## src/rtl/uart_pkg.sv

```systemverilog
// UART RX shared types: parity modes, frame FSM states
// and the expected-parity helper.
package uart_pkg;

  localparam logic [1:0] PAR_EVEN  = 2'b00;
  localparam logic [1:0] PAR_ODD   = 2'b01;
  localparam logic [1:0] PAR_MARK  = 2'b10;
  localparam logic [1:0] PAR_SPACE = 2'b11;

  typedef enum logic [1:0] {
    IDLE,
    DATA,
    PARITY,
    STOP
  } rx_state_t;

  function automatic logic par_expect(
    input logic [1:0] ptype,
    input logic       xor_data
  );
    logic e;
    e = 1'b0;
    unique case (ptype)
      PAR_EVEN:  e = xor_data;
      PAR_ODD:   e = ~xor_data;
      PAR_MARK:  e = 1'b1;
      PAR_SPACE: e = 1'b0;
      default:   e = 1'b0;
    endcase
    return e;
  endfunction

endpackage

```

## src/rtl/uart_sat_counter.sv

```systemverilog
// Saturating event counter with synchronous clear;
// clear beats increment.
module uart_sat_counter #(
  parameter int CNT_WIDTH = 16
) (
  input  logic                 clk,
  input  logic                 rst_n,
  input  logic                 inc,
  input  logic                 clr,
  output logic [CNT_WIDTH-1:0] cnt
);

  always_ff @(posedge clk or negedge rst_n) begin
    if (!rst_n) begin
      cnt <= '0;
    end else if (clr) begin
      cnt <= '0;
    end else if (inc && (cnt != '1)) begin
      cnt <= cnt + CNT_WIDTH'(1);
    end
  end

endmodule

```

## src/rtl/uart_rx_frame_check.sv

```systemverilog
// UART RX frame assembler/checker: LSB-first data,
// parity and stop checks, held valid/ready output.
module uart_rx_frame_check
  import uart_pkg::*;
#(
  parameter int DATA_WIDTH = 8,
  parameter int STOP_BITS  = 1,
  parameter int CNT_WIDTH  = 16
) (
  input  logic                  clk,
  input  logic                  rst_n,
  input  logic                  cfg_par_en,
  input  logic [1:0]            cfg_par_type,
  input  logic                  start_stb,
  input  logic                  bit_stb,
  input  logic                  bit_val,
  output logic [DATA_WIDTH-1:0] out_data,
  output logic                  out_par_err,
  output logic                  out_stop_err,
  output logic                  out_valid,
  input  logic                  out_ready,
  output logic                  overrun,
  output logic                  busy,
  input  logic                  clr_cnt,
  output logic [CNT_WIDTH-1:0]  par_err_cnt,
  output logic [CNT_WIDTH-1:0]  stop_err_cnt
);

  localparam int BW = $clog2(DATA_WIDTH + 1);

  rx_state_t state, state_nxt;

  logic [BW-1:0]         bit_cnt;
  logic [DATA_WIDTH-1:0] shreg;
  logic                  par_acc;
  logic                  par_en_q;
  logic [1:0]            par_type_q;
  logic                  par_err_q;
  logic                  stop_err_q;
  logic                  stop_idx;
  logic                  data_last;
  logic                  stop_last;
  logic                  done;
  logic                  fin_par_err;
  logic                  fin_stop_err;

  assign data_last = bit_stb && (bit_cnt == BW'(DATA_WIDTH - 1));
  assign stop_last = bit_stb && ((STOP_BITS == 1) || stop_idx);

  // Final flags include the stop bit being sampled this cycle.
  assign fin_stop_err = stop_err_q | ~bit_val;
  assign fin_par_err  = par_en_q & par_err_q;

  always_ff @(posedge clk or negedge rst_n) begin
    if (!rst_n) state <= IDLE;
    else        state <= state_nxt;
  end

  always_comb begin
    state_nxt = state;
    unique case (state)
      IDLE:    if (start_stb) state_nxt = DATA;
      DATA:    if (data_last)
                 state_nxt = par_en_q ? PARITY : STOP;
      PARITY:  if (bit_stb) state_nxt = STOP;
      STOP:    if (stop_last) state_nxt = IDLE;
      default: state_nxt = IDLE;
    endcase
  end

  always_comb begin
    busy = (state != IDLE);
    done = (state == STOP) && stop_last;
  end

  always_ff @(posedge clk or negedge rst_n) begin
    if (!rst_n) begin
      bit_cnt    <= '0;
      shreg      <= '0;
      par_acc    <= 1'b0;
      par_en_q   <= 1'b0;
      par_type_q <= PAR_EVEN;
      par_err_q  <= 1'b0;
      stop_err_q <= 1'b0;
      stop_idx   <= 1'b0;
    end else begin
      unique case (state)
        IDLE: if (start_stb) begin
          par_en_q   <= cfg_par_en;
          par_type_q <= cfg_par_type;
          bit_cnt    <= '0;
          par_acc    <= 1'b0;
          par_err_q  <= 1'b0;
          stop_err_q <= 1'b0;
          stop_idx   <= 1'b0;
        end
        DATA: if (bit_stb) begin
          shreg   <= {bit_val, shreg[DATA_WIDTH-1:1]};
          par_acc <= par_acc ^ bit_val;
          bit_cnt <= bit_cnt + BW'(1);
        end
        PARITY: if (bit_stb) begin
          par_err_q <= par_expect(par_type_q, par_acc)
                       ^ bit_val;
        end
        STOP: if (bit_stb) begin
          stop_err_q <= fin_stop_err;
          stop_idx   <= 1'b1;
        end
        default: ;
      endcase
    end
  end

  // A held, unaccepted frame wins; the new one is dropped.
  always_ff @(posedge clk or negedge rst_n) begin
    if (!rst_n) begin
      out_valid    <= 1'b0;
      out_data     <= '0;
      out_par_err  <= 1'b0;
      out_stop_err <= 1'b0;
      overrun      <= 1'b0;
    end else begin
      overrun <= done & out_valid & ~out_ready;
      if (done && (!out_valid || out_ready)) begin
        out_valid    <= 1'b1;
        out_data     <= shreg;
        out_par_err  <= fin_par_err;
        out_stop_err <= fin_stop_err;
      end else if (out_valid && out_ready) begin
        out_valid <= 1'b0;
      end
    end
  end

  uart_sat_counter #(
    .CNT_WIDTH(CNT_WIDTH)
  ) u_par_cnt (
    .clk  (clk),
    .rst_n(rst_n),
    .inc  (done & fin_par_err),
    .clr  (clr_cnt),
    .cnt  (par_err_cnt)
  );

  uart_sat_counter #(
    .CNT_WIDTH(CNT_WIDTH)
  ) u_stop_cnt (
    .clk  (clk),
    .rst_n(rst_n),
    .inc  (done & fin_stop_err),
    .clr  (clr_cnt),
    .cnt  (stop_err_cnt)
  );

endmodule

```

## config.mk

```make
export PLATFORM = ihp-sg13g2
export DESIGN_NAME = uart_rx_frame_check
export DESIGN_NICKNAME = d
export VERILOG_FILES = /design/src/rtl/uart_pkg.sv /design/src/rtl/uart_sat_counter.sv /design/src/rtl/uart_rx_frame_check.sv
export SDC_FILE = /design/constraint.sdc
export NUM_CORES = 1
export LEC_CHECK = 0
export ABC_AREA = 1
export BUFFER_PORTS_ARGS = -buffer_cell sg13g2_buf_2
export CORE_MARGIN = 24
export CORE_UTILIZATION = 57
export CTS_CLUSTER_SIZE = 6
export DETAILED_ROUTE_END_ITERATION = 10
export PLACE_DENSITY = 0.82
export SLEW_MARGIN = 20
export SYNTH_ARGS = -nofsm -noshare
export SYNTH_HDL_FRONTEND = slang
export SYNTH_SLANG_ARGS = --single-unit
```

## constraint.sdc

```tcl
create_clock -name clk -period 2.27 [get_ports clk]
set_input_delay 0.1135 -clock clk [delete_from_list [all_inputs] [get_ports clk]]
set_output_delay 0.1135 -clock clk [all_outputs]
set_load 0.03 [all_outputs]
```

==> results of run 1 <==
## power groups by stage
stage	Clock, uW	Sequential (uW)	Combinational [uW]
after floorplan	0	2020	321
after global placement	0	1950	555
after detailed placement	0	1960	574
after CTS	856	1950	584
after global routing	904	1960	657
final	841	1940	576
## Yosys cell counts (all sizes together)
master,count
buf,15
nor2,33
nor2b,5
and3,1
a21o,2
nand3,34
nand2b,2
xor2,1
nor4,3
nand3b,1
nand2,88
inv,52
o21ai,21
xnor2,6
and2,4
dfrbpq,64
mux2,2
a22oi,1
nand4,11
a21oi,16
nor3,27
## stage by stage
stage / cell area (um^2) / hold WS [ns] / util / setup WS, ns / power, uW
after global routing: 6920 / 0.0132 / 0.695 / 0.0331 / 3520
after global placement: 6410 / 0.273 / 0.644 / 0.316 / 2500
after CTS: 6880 / 0.00648 / 0.692 / 0.139 / 3390
final: 6920 / 0.0223 / 0.695 / 0.228 / 3360
after floorplan: 5870 / 0.211 / - / 0.506 / 2340
after detailed placement: 6410 / 0.280 / 0.644 / 0.184 / 2530
## cell type report
type                            instances  area share
Clock buffer                           17      0.0566
Inverter                               52      0.0409
Multi-Input combinational cell        258       0.330
Sequential cell                        64       0.453
Timing Repair Buffer                   94       0.120
## kinds of logic after synthesis
logic type / share of synthesized area
flip-flops: 0.534
multiplexers: 0.00619
AND/OR/NAND/NOR: 0.303
AO/OA/AOI/OAI: 0.0634
buffers and inverters: 0.0761
XOR/XNOR: 0.0173
## final timing paths
path	to	depth (start not counted)
setup / recovery	u_stop_cnt.cnt[9]$_DFFE_PN0P_	14
hold / removal	u_par_cnt.cnt[6]$_DFFE_PN0P_	4
setup reg to reg	u_stop_cnt.cnt[9]$_DFFE_PN0P_	14
hold reg to reg	par_acc$_DFFE_PN0P_	2
max in group asynchronous	bit_cnt[1]$_DFFE_PN0P_	4
min in group asynchronous	u_par_cnt.cnt[5]$_DFFE_PN0P_	2
## state kept, by name, indices dropped and copies added (netlist names)
name and cells:
state 2, out_stop_err 1, out_data 8, u_stop_cnt.cnt 16, par_err_q 1, par_type_q 2
par_en_q 1, bit_cnt 4, par_acc 1, u_par_cnt.cnt 16, shreg 8, out_valid 1
out_par_err 1, overrun 1, stop_err_q 1
## routing by layer
metal,track usage,wire (um)
Metal5,0,0
Metal4,0.00125,357
Metal3,0.104,4560
Metal2,0.184,6030
## critical path, delay by kind of cell, from the launching register on
| family | cells | cell delay (ns) |
|---|---|---|
| simple gates | 10 | 1.18 |
| buf+inv | 4 | 0.50 |
| flops | 1 | 0.24 |
## timing repair
action / in CTS / in global routing
endpoints found under the hold margin: 5 / 0
hold buffers: 5 / 0
setup endpoints to repair: 0 / 11
setup buffers: 0 / 5
resized for setup: 0 / 0
## layout by cell type, fill, tap and decap left out, drive strengths merged
| cell type | instances |
|---|---|
| nand4 | 11 |
| nor2b | 5 |
| nor2 | 33 |
| inv | 52 |
| nand2 | 88 |
| dfrbpq | 64 |
| dlygate4sd3 | 5 |
| buf | 106 |
| nand2b | 2 |
| and3 | 1 |
| o21ai | 21 |
| mux2 | 2 |
| xnor2 | 6 |
| nand3b | 1 |
| and2 | 4 |
| nand3 | 34 |
| a21o | 2 |
| xor2 | 1 |
| a21oi | 16 |
| nor3 | 27 |
| nor4 | 3 |
| a22oi | 1 |
==> impl_metrics.yaml, run 1 <==
outcome:
  status: "finished with violations"
  violations: "max-fanout violations"
floorplan:
  die-area_um2: 22300
  coreArea_um2: 9950
  die_w_um: 149
  io_pins: 55
  tap-cell-count: 0
  start_util: 0.589
  rows: 26
  die_height_um: 149
place:
  portBuffers: 54
  place_inst: 458
  hpwlAfterDp_mm: 8.30
  place_congestion: 0.471
drt:
  drt_wl_total_mm: 10.9
  drt-vias-per-instance: 5.84
  route.detailed.drc: 0
  drt_iter0_drc: 224
  wl_per_cell_um: 22.6
  final_antenna_net_count: 0
  vias: 2832
  firstDrtPassIters: 4
pwr:
  power.switching_uw: 768
  seqPwrFrac: 0.578
  power_leakage_uw: 0.230
  clkPwrFrac: 0.250
  power_switching_share: 0.228
  irDropWorstVdd_mv: 4.04
  combPwrFrac: 0.171
  powerDensity_nw_per_um2: 486
  p_int_uw: 2590
clock_network:
  clk_pin_slew_ns: 0.03
  h-tree-depth: 4
  clockBufferDepth: 2
  cts_tree: "done"
  clock-sinks: 64
  cts_buffers: 17
  worstSkewPairLatency_ns: 0.33
  clockRootBuffer: "buf_4"
critical_path:
  cp_cell_sequence: "nand2_2, nor3_2, nand4_1, nor3_2, nand4_1, buf_2, nor3_2, nand3_1, buf_1, buf_1, buf_1, nand3_1, nand2_1, nor2_1"
  critPathKind: "flip-flop to flip-flop"
  max_stage_delay_ns: 0.24
  required_ns: 2.48
  critPathArrivalTime_ns: 2.25
  r2r_slack_ns: 0.23
  crit_path_start_kind: "flip-flop"
  slowest_stage: "dfrbpq_1"
  end_kind: "flip-flop"
  crit_path_start: "u_stop_cnt.cnt[0]$_DFFE_PN0P_"
  r2r_start: "u_stop_cnt.cnt[0]$_DFFE_PN0P_"
  crit_fanout: 6
timing:
  fin_crit_sh: 0.899
  layout_min_cycle_time_ns: 2.04
  finalHoldViolCount: 0
  drv_fanout: 1
  setup_viol: 0
  maxSlewViolCount: 0
  worst_clock_skew_ns: 0.00506
  rsz0062_at_grt: "false"
  tightestPinTransition_ns: 0.306
  max_freq_mhz: 490
  relSlewSlack: 0.878
  setup_tns_ns: 0
worst_hold_path:
  min_path_type: "input port to flip-flop"
  hp-start: "clr_cnt"
synthesis:
  synth_area_um2: 5870
  synth.distinct_cells: 25
  ys_warn_count: 1
  yosys.area.top_type_share: 0.534
  synth.avg_cell_area_um2: 15.1
  synth_seq_cells: 64
  ys_top_cells_by_area: "dfrbpq_1 53%, nand2_1 10%, nand3_1 5.3%"
  synth_nets: 399
  synth_area_leader_cell: "dfrbpq_1"
  synth_cells: 389
  yosysSeqAreaShare: 0.534
finish:
  fillers: 480
  fin_cells: 485
  multi_input_area_um2: 2280
  fin_nets: 497
  regArea_um2: 3140
  num_antenna_cells: 0
  areaGrowthSynthToFinish_pct: 18.0
  drive_gt1_frac: 0.173
grt:
  grt_pass1_vias: 2813
  grt_start_max_net_pins: 17
  grt_pass1_wl_mm: 17.6
  antenna_found_initial: 0
  grt.total_usage: 0.0698
  overflow: 0
run:
  maxCapViolCount: 0
No activity file was read; power rests on OpenSTA's default activity.
==> inputs of run 2 (changes only) <==
REMOVE_ABC_BUFFERS = 1   (was not set)
==> impl_metrics.yaml, run 2 (synthesized netlist as in run 1, its figures left out) <==
timing:
  fin_crit_sh: 0.913
  worst_clock_skew_ns: 0.00479
  maxSlewViolCount: 0
  finalHoldViolCount: 0
  layout_min_cycle_time_ns: 2.07
  max_freq_mhz: 482
  tightestPinTransition_ns: 0.260
  drv_fanout: 1
  setup_viol: 0
  relSlewSlack: 0.896
  setup_ws_ns: 0.197
finish:
  drive_gt1_frac: 0.173
  fin_cells: 485
  areaGrowthSynthToFinish_pct: 18.2
  final_area_um2: 6940
  reg_top3: "u_par_cnt.cnt x16, u_stop_cnt.cnt x16"
  num_antenna_cells: 0
  fin_nets: 497
  final_cell_mix: "82 x nand2_1, 64 x dfrbpq_1, 54 x buf_2"
  final_common_cell: "nand2_1"
  fillers: 474
critical_path:
  required_ns: 2.47
  r2r_start: "u_stop_cnt.cnt[0]$_DFFE_PN0P_"
  crit_fanout: 8
  critPathKind: "flip-flop to flip-flop"
  crit_path_start: "u_stop_cnt.cnt[0]$_DFFE_PN0P_"
  crit_path_start_kind: "flip-flop"
  r2r_slack_ns: 0.20
  end_kind: "flip-flop"
  critPathArrivalTime_ns: 2.27
outcome:
  status: "finished with violations"
  violations: "max-fanout violations"
clock_network:
  cts_buffers: 17
  clock-sinks: 64
  clk_pin_slew_ns: 0.03
  worstSkewPairLatency_ns: 0.33
  clockRootBuffer: "buf_4"
  cts_tree: "done"
  clockBufferDepth: 2
  cts_resized: 0
  h-tree-depth: 4
drt:
  drt_wl_total_mm: 10.9
  firstDrtPassIters: 4
  wl_metal4_um: 502
  drt-vias-per-instance: 5.85
  wirelength_metal2_mm: 5.99
  metal3_length_mm: 4.44
  wl_per_cell_um: 22.5
  final_antenna_net_count: 0
  vias: 2838
  drt_iter0_drc: 287
  route.detailed.drc: 0
place:
  portBuffers: 54
  placed_area_um2: 6400
  pre_cts_slack_ns: 0.165
  place_congestion: 0.491
  hpwlAfterDp_mm: 8.32
  place_inst: 456
grt:
  overflow: 0
  grt.total_usage: 0.0702
  grt_pass1_vias: 2807
  grt_start_max_net_pins: 17
  grt_pass1_wl_mm: 17.6
  antenna_found_initial: 0
floorplan:
  tap-cell-count: 0
  start_util: 0.589
  rows: 26
  die_w_um: 149
  die_height_um: 149
  io_pins: 55
  die-area_um2: 22300
  coreArea_um2: 9950
run:
  maxCapViolCount: 0
pwr:
  power_leakage_uw: 0.227
  powerDensity_nw_per_um2: 482
  irDropWorstVdd_mv: 2.80
worst_hold_path:
  min_path_type: "input port to asynchronous set/reset pin"
-- run 2: cell types whose count changed in the layout (fill, tap and decap cells not counted), sizes merged --
cell,previous run,this run
dlygate4sd3,5,6
buf,106,105
-- run 2: cell type report --
cell class                      instances  area [um^2]  share of cell area
Inverter                               52          283              0.0408
Clock buffer                           17          392              0.0565
Multi-Input combinational cell        258         2280               0.329
Sequential cell                        64         3140               0.452
Timing Repair Buffer                   94          842               0.121
-- run 2: path summary, 6_finish.rpt --
check / to / depth (start not counted)
min reg2reg: out_data[4]$_DFFE_PN0P_ / 2
min in group clk: shreg[7]$_DFFE_PN0P_ / 3
max in group asynchronous: out_data[7]$_DFFE_PN0P_ / 4
max reg2reg: u_stop_cnt.cnt[5]$_DFFE_PN0P_ / 12
max: u_stop_cnt.cnt[5]$_DFFE_PN0P_ / 12
min: u_stop_cnt.cnt[8]$_DFFE_PN0P_ / 1
-- run 2: power breakdown --
part	internal (uW)	switching, uW
Sequential	1860	80.7
Clock	529	297
Combinational	205	370
-- run 2: through the flow --
stage	hold WS [ns]	power (uW)	util	TNS [ns]
after floorplan	0.166	2310	-	0
after global placement	0.273	2500	0.643	0
after detailed placement	0.280	2530	0.643	0
after CTS	0.00588	3360	0.690	0
after global routing	0.00748	3500	0.697	-0.00502
final	0.0342	3340	0.697	0
-- run 2: repair_timing --
action,4_1_cts,5_1_grt
setup buffers,0,6
endpoints found under the hold margin,5,1
hold buffers,5,1
setup endpoints to repair,0,19
-- run 2: critical path, cell delays in order, from the launching register on --
cell	delay [ns]
dfrbpq_1	0.23
nand2_2	0.09
nor3_2	0.14
nand4_1	0.23
nor3_2	0.18
nand4_1	0.24
nor3_2	0.16
nand3_1	0.16
buf_1	0.16
buf_1	0.16
nand2_1	0.08
nand2_1	0.06
a21oi_1	0.07
-- run 2: per-layer routing --
| metal | vias to the layer above | share of wire | global-route usage |
|---|---|---|---|
| Metal4 | 0 | 0.046 | 0.00166 |
| Metal3 | 82 | 0.41 | 0.103 |
| Metal2 | 1255 | 0.55 | 0.186 |
| Metal5 | - | 0 | 0 |
| Metal1 | 1501 | - | - |
==> inputs of run 3 (changes only) <==
CORE_MARGIN = 22   (was 24)
CTS_BUF_LIST = sg13g2_buf_16   (was not set)
==> impl_metrics.yaml, run 3 (synthesized netlist as in run 1, its figures left out) <==
worst_hold_path:
  min_path_cells: 3
  min_path_type: "input port to flip-flop"
  hold_end: "par_en_q$_DFFE_PN0P_"
  hp-start: "cfg_par_en"
timing:
  max_freq_mhz: 487
  setup_ws_ns: 0.216
  drv_fanout: 1
  setup_viol: 0
  tightestPinTransition_ns: 0.303
  rsz0062_at_grt: "false"
  maxSlewViolCount: 0
  fin_crit_sh: 0.905
  worst_clock_skew_ns: 0.00428
  layout_min_cycle_time_ns: 2.05
  setup_tns_ns: 0
  relSlewSlack: 0.879
  finalHoldViolCount: 0
floorplan:
  rows: 26
  start_util: 0.589
  die_height_um: 145
  tap-cell-count: 0
  coreArea_um2: 9950
  die_w_um: 145
  die-area_um2: 21200
  io_pins: 55
pwr:
  powerDensity_nw_per_um2: 552
  irDropWorstVdd_mv: 4.90
  total_power_uw: 3970
  power_leakage_uw: 0.226
finish:
  reg_top3: "u_par_cnt.cnt x16, u_stop_cnt.cnt x16"
  areaGrowthSynthToFinish_pct: 22.8
  final_common_cell: "nand2_1"
  fillers: 436
  fin_nets: 490
  drive_gt1_frac: 0.174
  final_cell_mix: "82 x nand2_1, 64 x dfrbpq_1, 54 x buf_2"
  num_antenna_cells: 0
critical_path:
  required_ns: 2.37
  reg2reg_to: "u_stop_cnt.cnt[6]$_DFFE_PN0P_"
  critPathKind: "flip-flop to flip-flop"
  crit_fanout: 8
  r2r_slack_ns: 0.22
  crit_path_start_kind: "flip-flop"
  end_kind: "flip-flop"
  critPathArrivalTime_ns: 2.15
  r2r_start: "u_stop_cnt.cnt[0]$_DFFE_PN0P_"
  crit_path_start: "u_stop_cnt.cnt[0]$_DFFE_PN0P_"
  r2r_cells: 12
clock_network:
  cts_buffers: 17
  cts_tree: "done"
  ctsHoldBuffers: 0
  clock-sinks: 64
  h-tree-depth: 4
  clockRootBuffer: "buf_16"
  worstSkewPairLatency_ns: 0.21
  clk_pin_slew_ns: 0.02
  clockBufferDepth: 2
drt:
  drt_wl_total_mm: 10.6
  final_antenna_net_count: 0
  wl_per_cell_um: 22.2
  drt_iter0_drc: 187
  drt-vias-per-instance: 5.87
  firstDrtPassIters: 4
  route.detailed.drc: 0
  vias: 2808
outcome:
  status: "finished with violations"
  violations: "max-fanout violations"
grt:
  antenna_found_initial: 0
  grt_pass1_vias: 2790
  grt_start_max_net_pins: 17
  overflow: 0
  grt.total_usage: 0.0721
  grt_pass1_wl_mm: 17.3
place:
  pre_cts_slack_ns: 0.191
  place_congestion: 0.495
  portBuffers: 54
  hpwlAfterDp_mm: 8.23
run:
  maxCapViolCount: 0
## run 3: cell types whose count changed in the layout (fill, tap and decap cells not counted)
cell	previous run	this run
buf_4	2	0
buf_8	16	0
buf_16	0	17
dlygate4sd3_1	6	0
## run 3: how the worst max path moves through the flow
stage	end	slack, ns	cells past startpoint
floorplan	u_stop_cnt.cnt[14]$_DFFE_PN0P_	0.20	11
global route	u_stop_cnt.cnt[6]$_DFFE_PN0P_	0.02	12
global placement	u_stop_cnt.cnt[6]$_DFFE_PN0P_	0.34	12
finish	u_stop_cnt.cnt[6]$_DFFE_PN0P_	0.22	12
CTS	u_stop_cnt.cnt[6]$_DFFE_PN0P_	0.17	12
detailed placement	u_stop_cnt.cnt[6]$_DFFE_PN0P_	0.19	12
## run 3: critical path, cell delays in order, from the launching register on
cell and delay, ns:
dfrbpq_1 0.23, nand2_2 0.08, nor3_2 0.14, nand4_1 0.23, nor3_2 0.19, nand4_1 0.23, nor3_2 0.14, nand3_1 0.14
buf_1 0.17, buf_1 0.17, nand2_1 0.08, nand2b_1 0.06, and2_1 0.07
## run 3: cell type report
class / instances / area (um^2) / area share
Timing Repair Buffer: 87 / 729 / 0.101
Clock buffer: 17 / 771 / 0.107
Inverter: 52 / 283 / 0.0393
Multi-Input combinational cell: 258 / 2280 / 0.317
Sequential cell: 64 / 3140 / 0.435
## run 3: timing repair
item | 4_1_cts | 5_1_grt
resized for setup | 0 | 0
endpoints found under the setup margin | 0 | 4
setup buffers | 0 | 2
## run 3: stage by stage
stage	hold WS, ns	utilization	instance area, um^2	instances
after floorplan	0.166	-	5700	374
after global placement	0.274	0.645	6420	459
after detailed placement	0.277	0.645	6420	459
after CTS	0.0604	0.722	7190	476
after global routing	0.0701	0.724	7200	478
final	0.0714	0.724	7200	478
## run 3: layer usage
layer	vias to the layer above	wire length, um	global-route usage
Metal2	1254	5950	0.198
Metal1	1493	-	-
Metal5	-	0	0
Metal4	0	321	0
Metal3	61	4320	0.102
## run 3: where the power goes
group	total, uW	switching (uW)	internal (uW)
Sequential	1940	80.5	1860
Combinational	571	370	201
Clock	1460	382	1080
Total	3970	832	3140
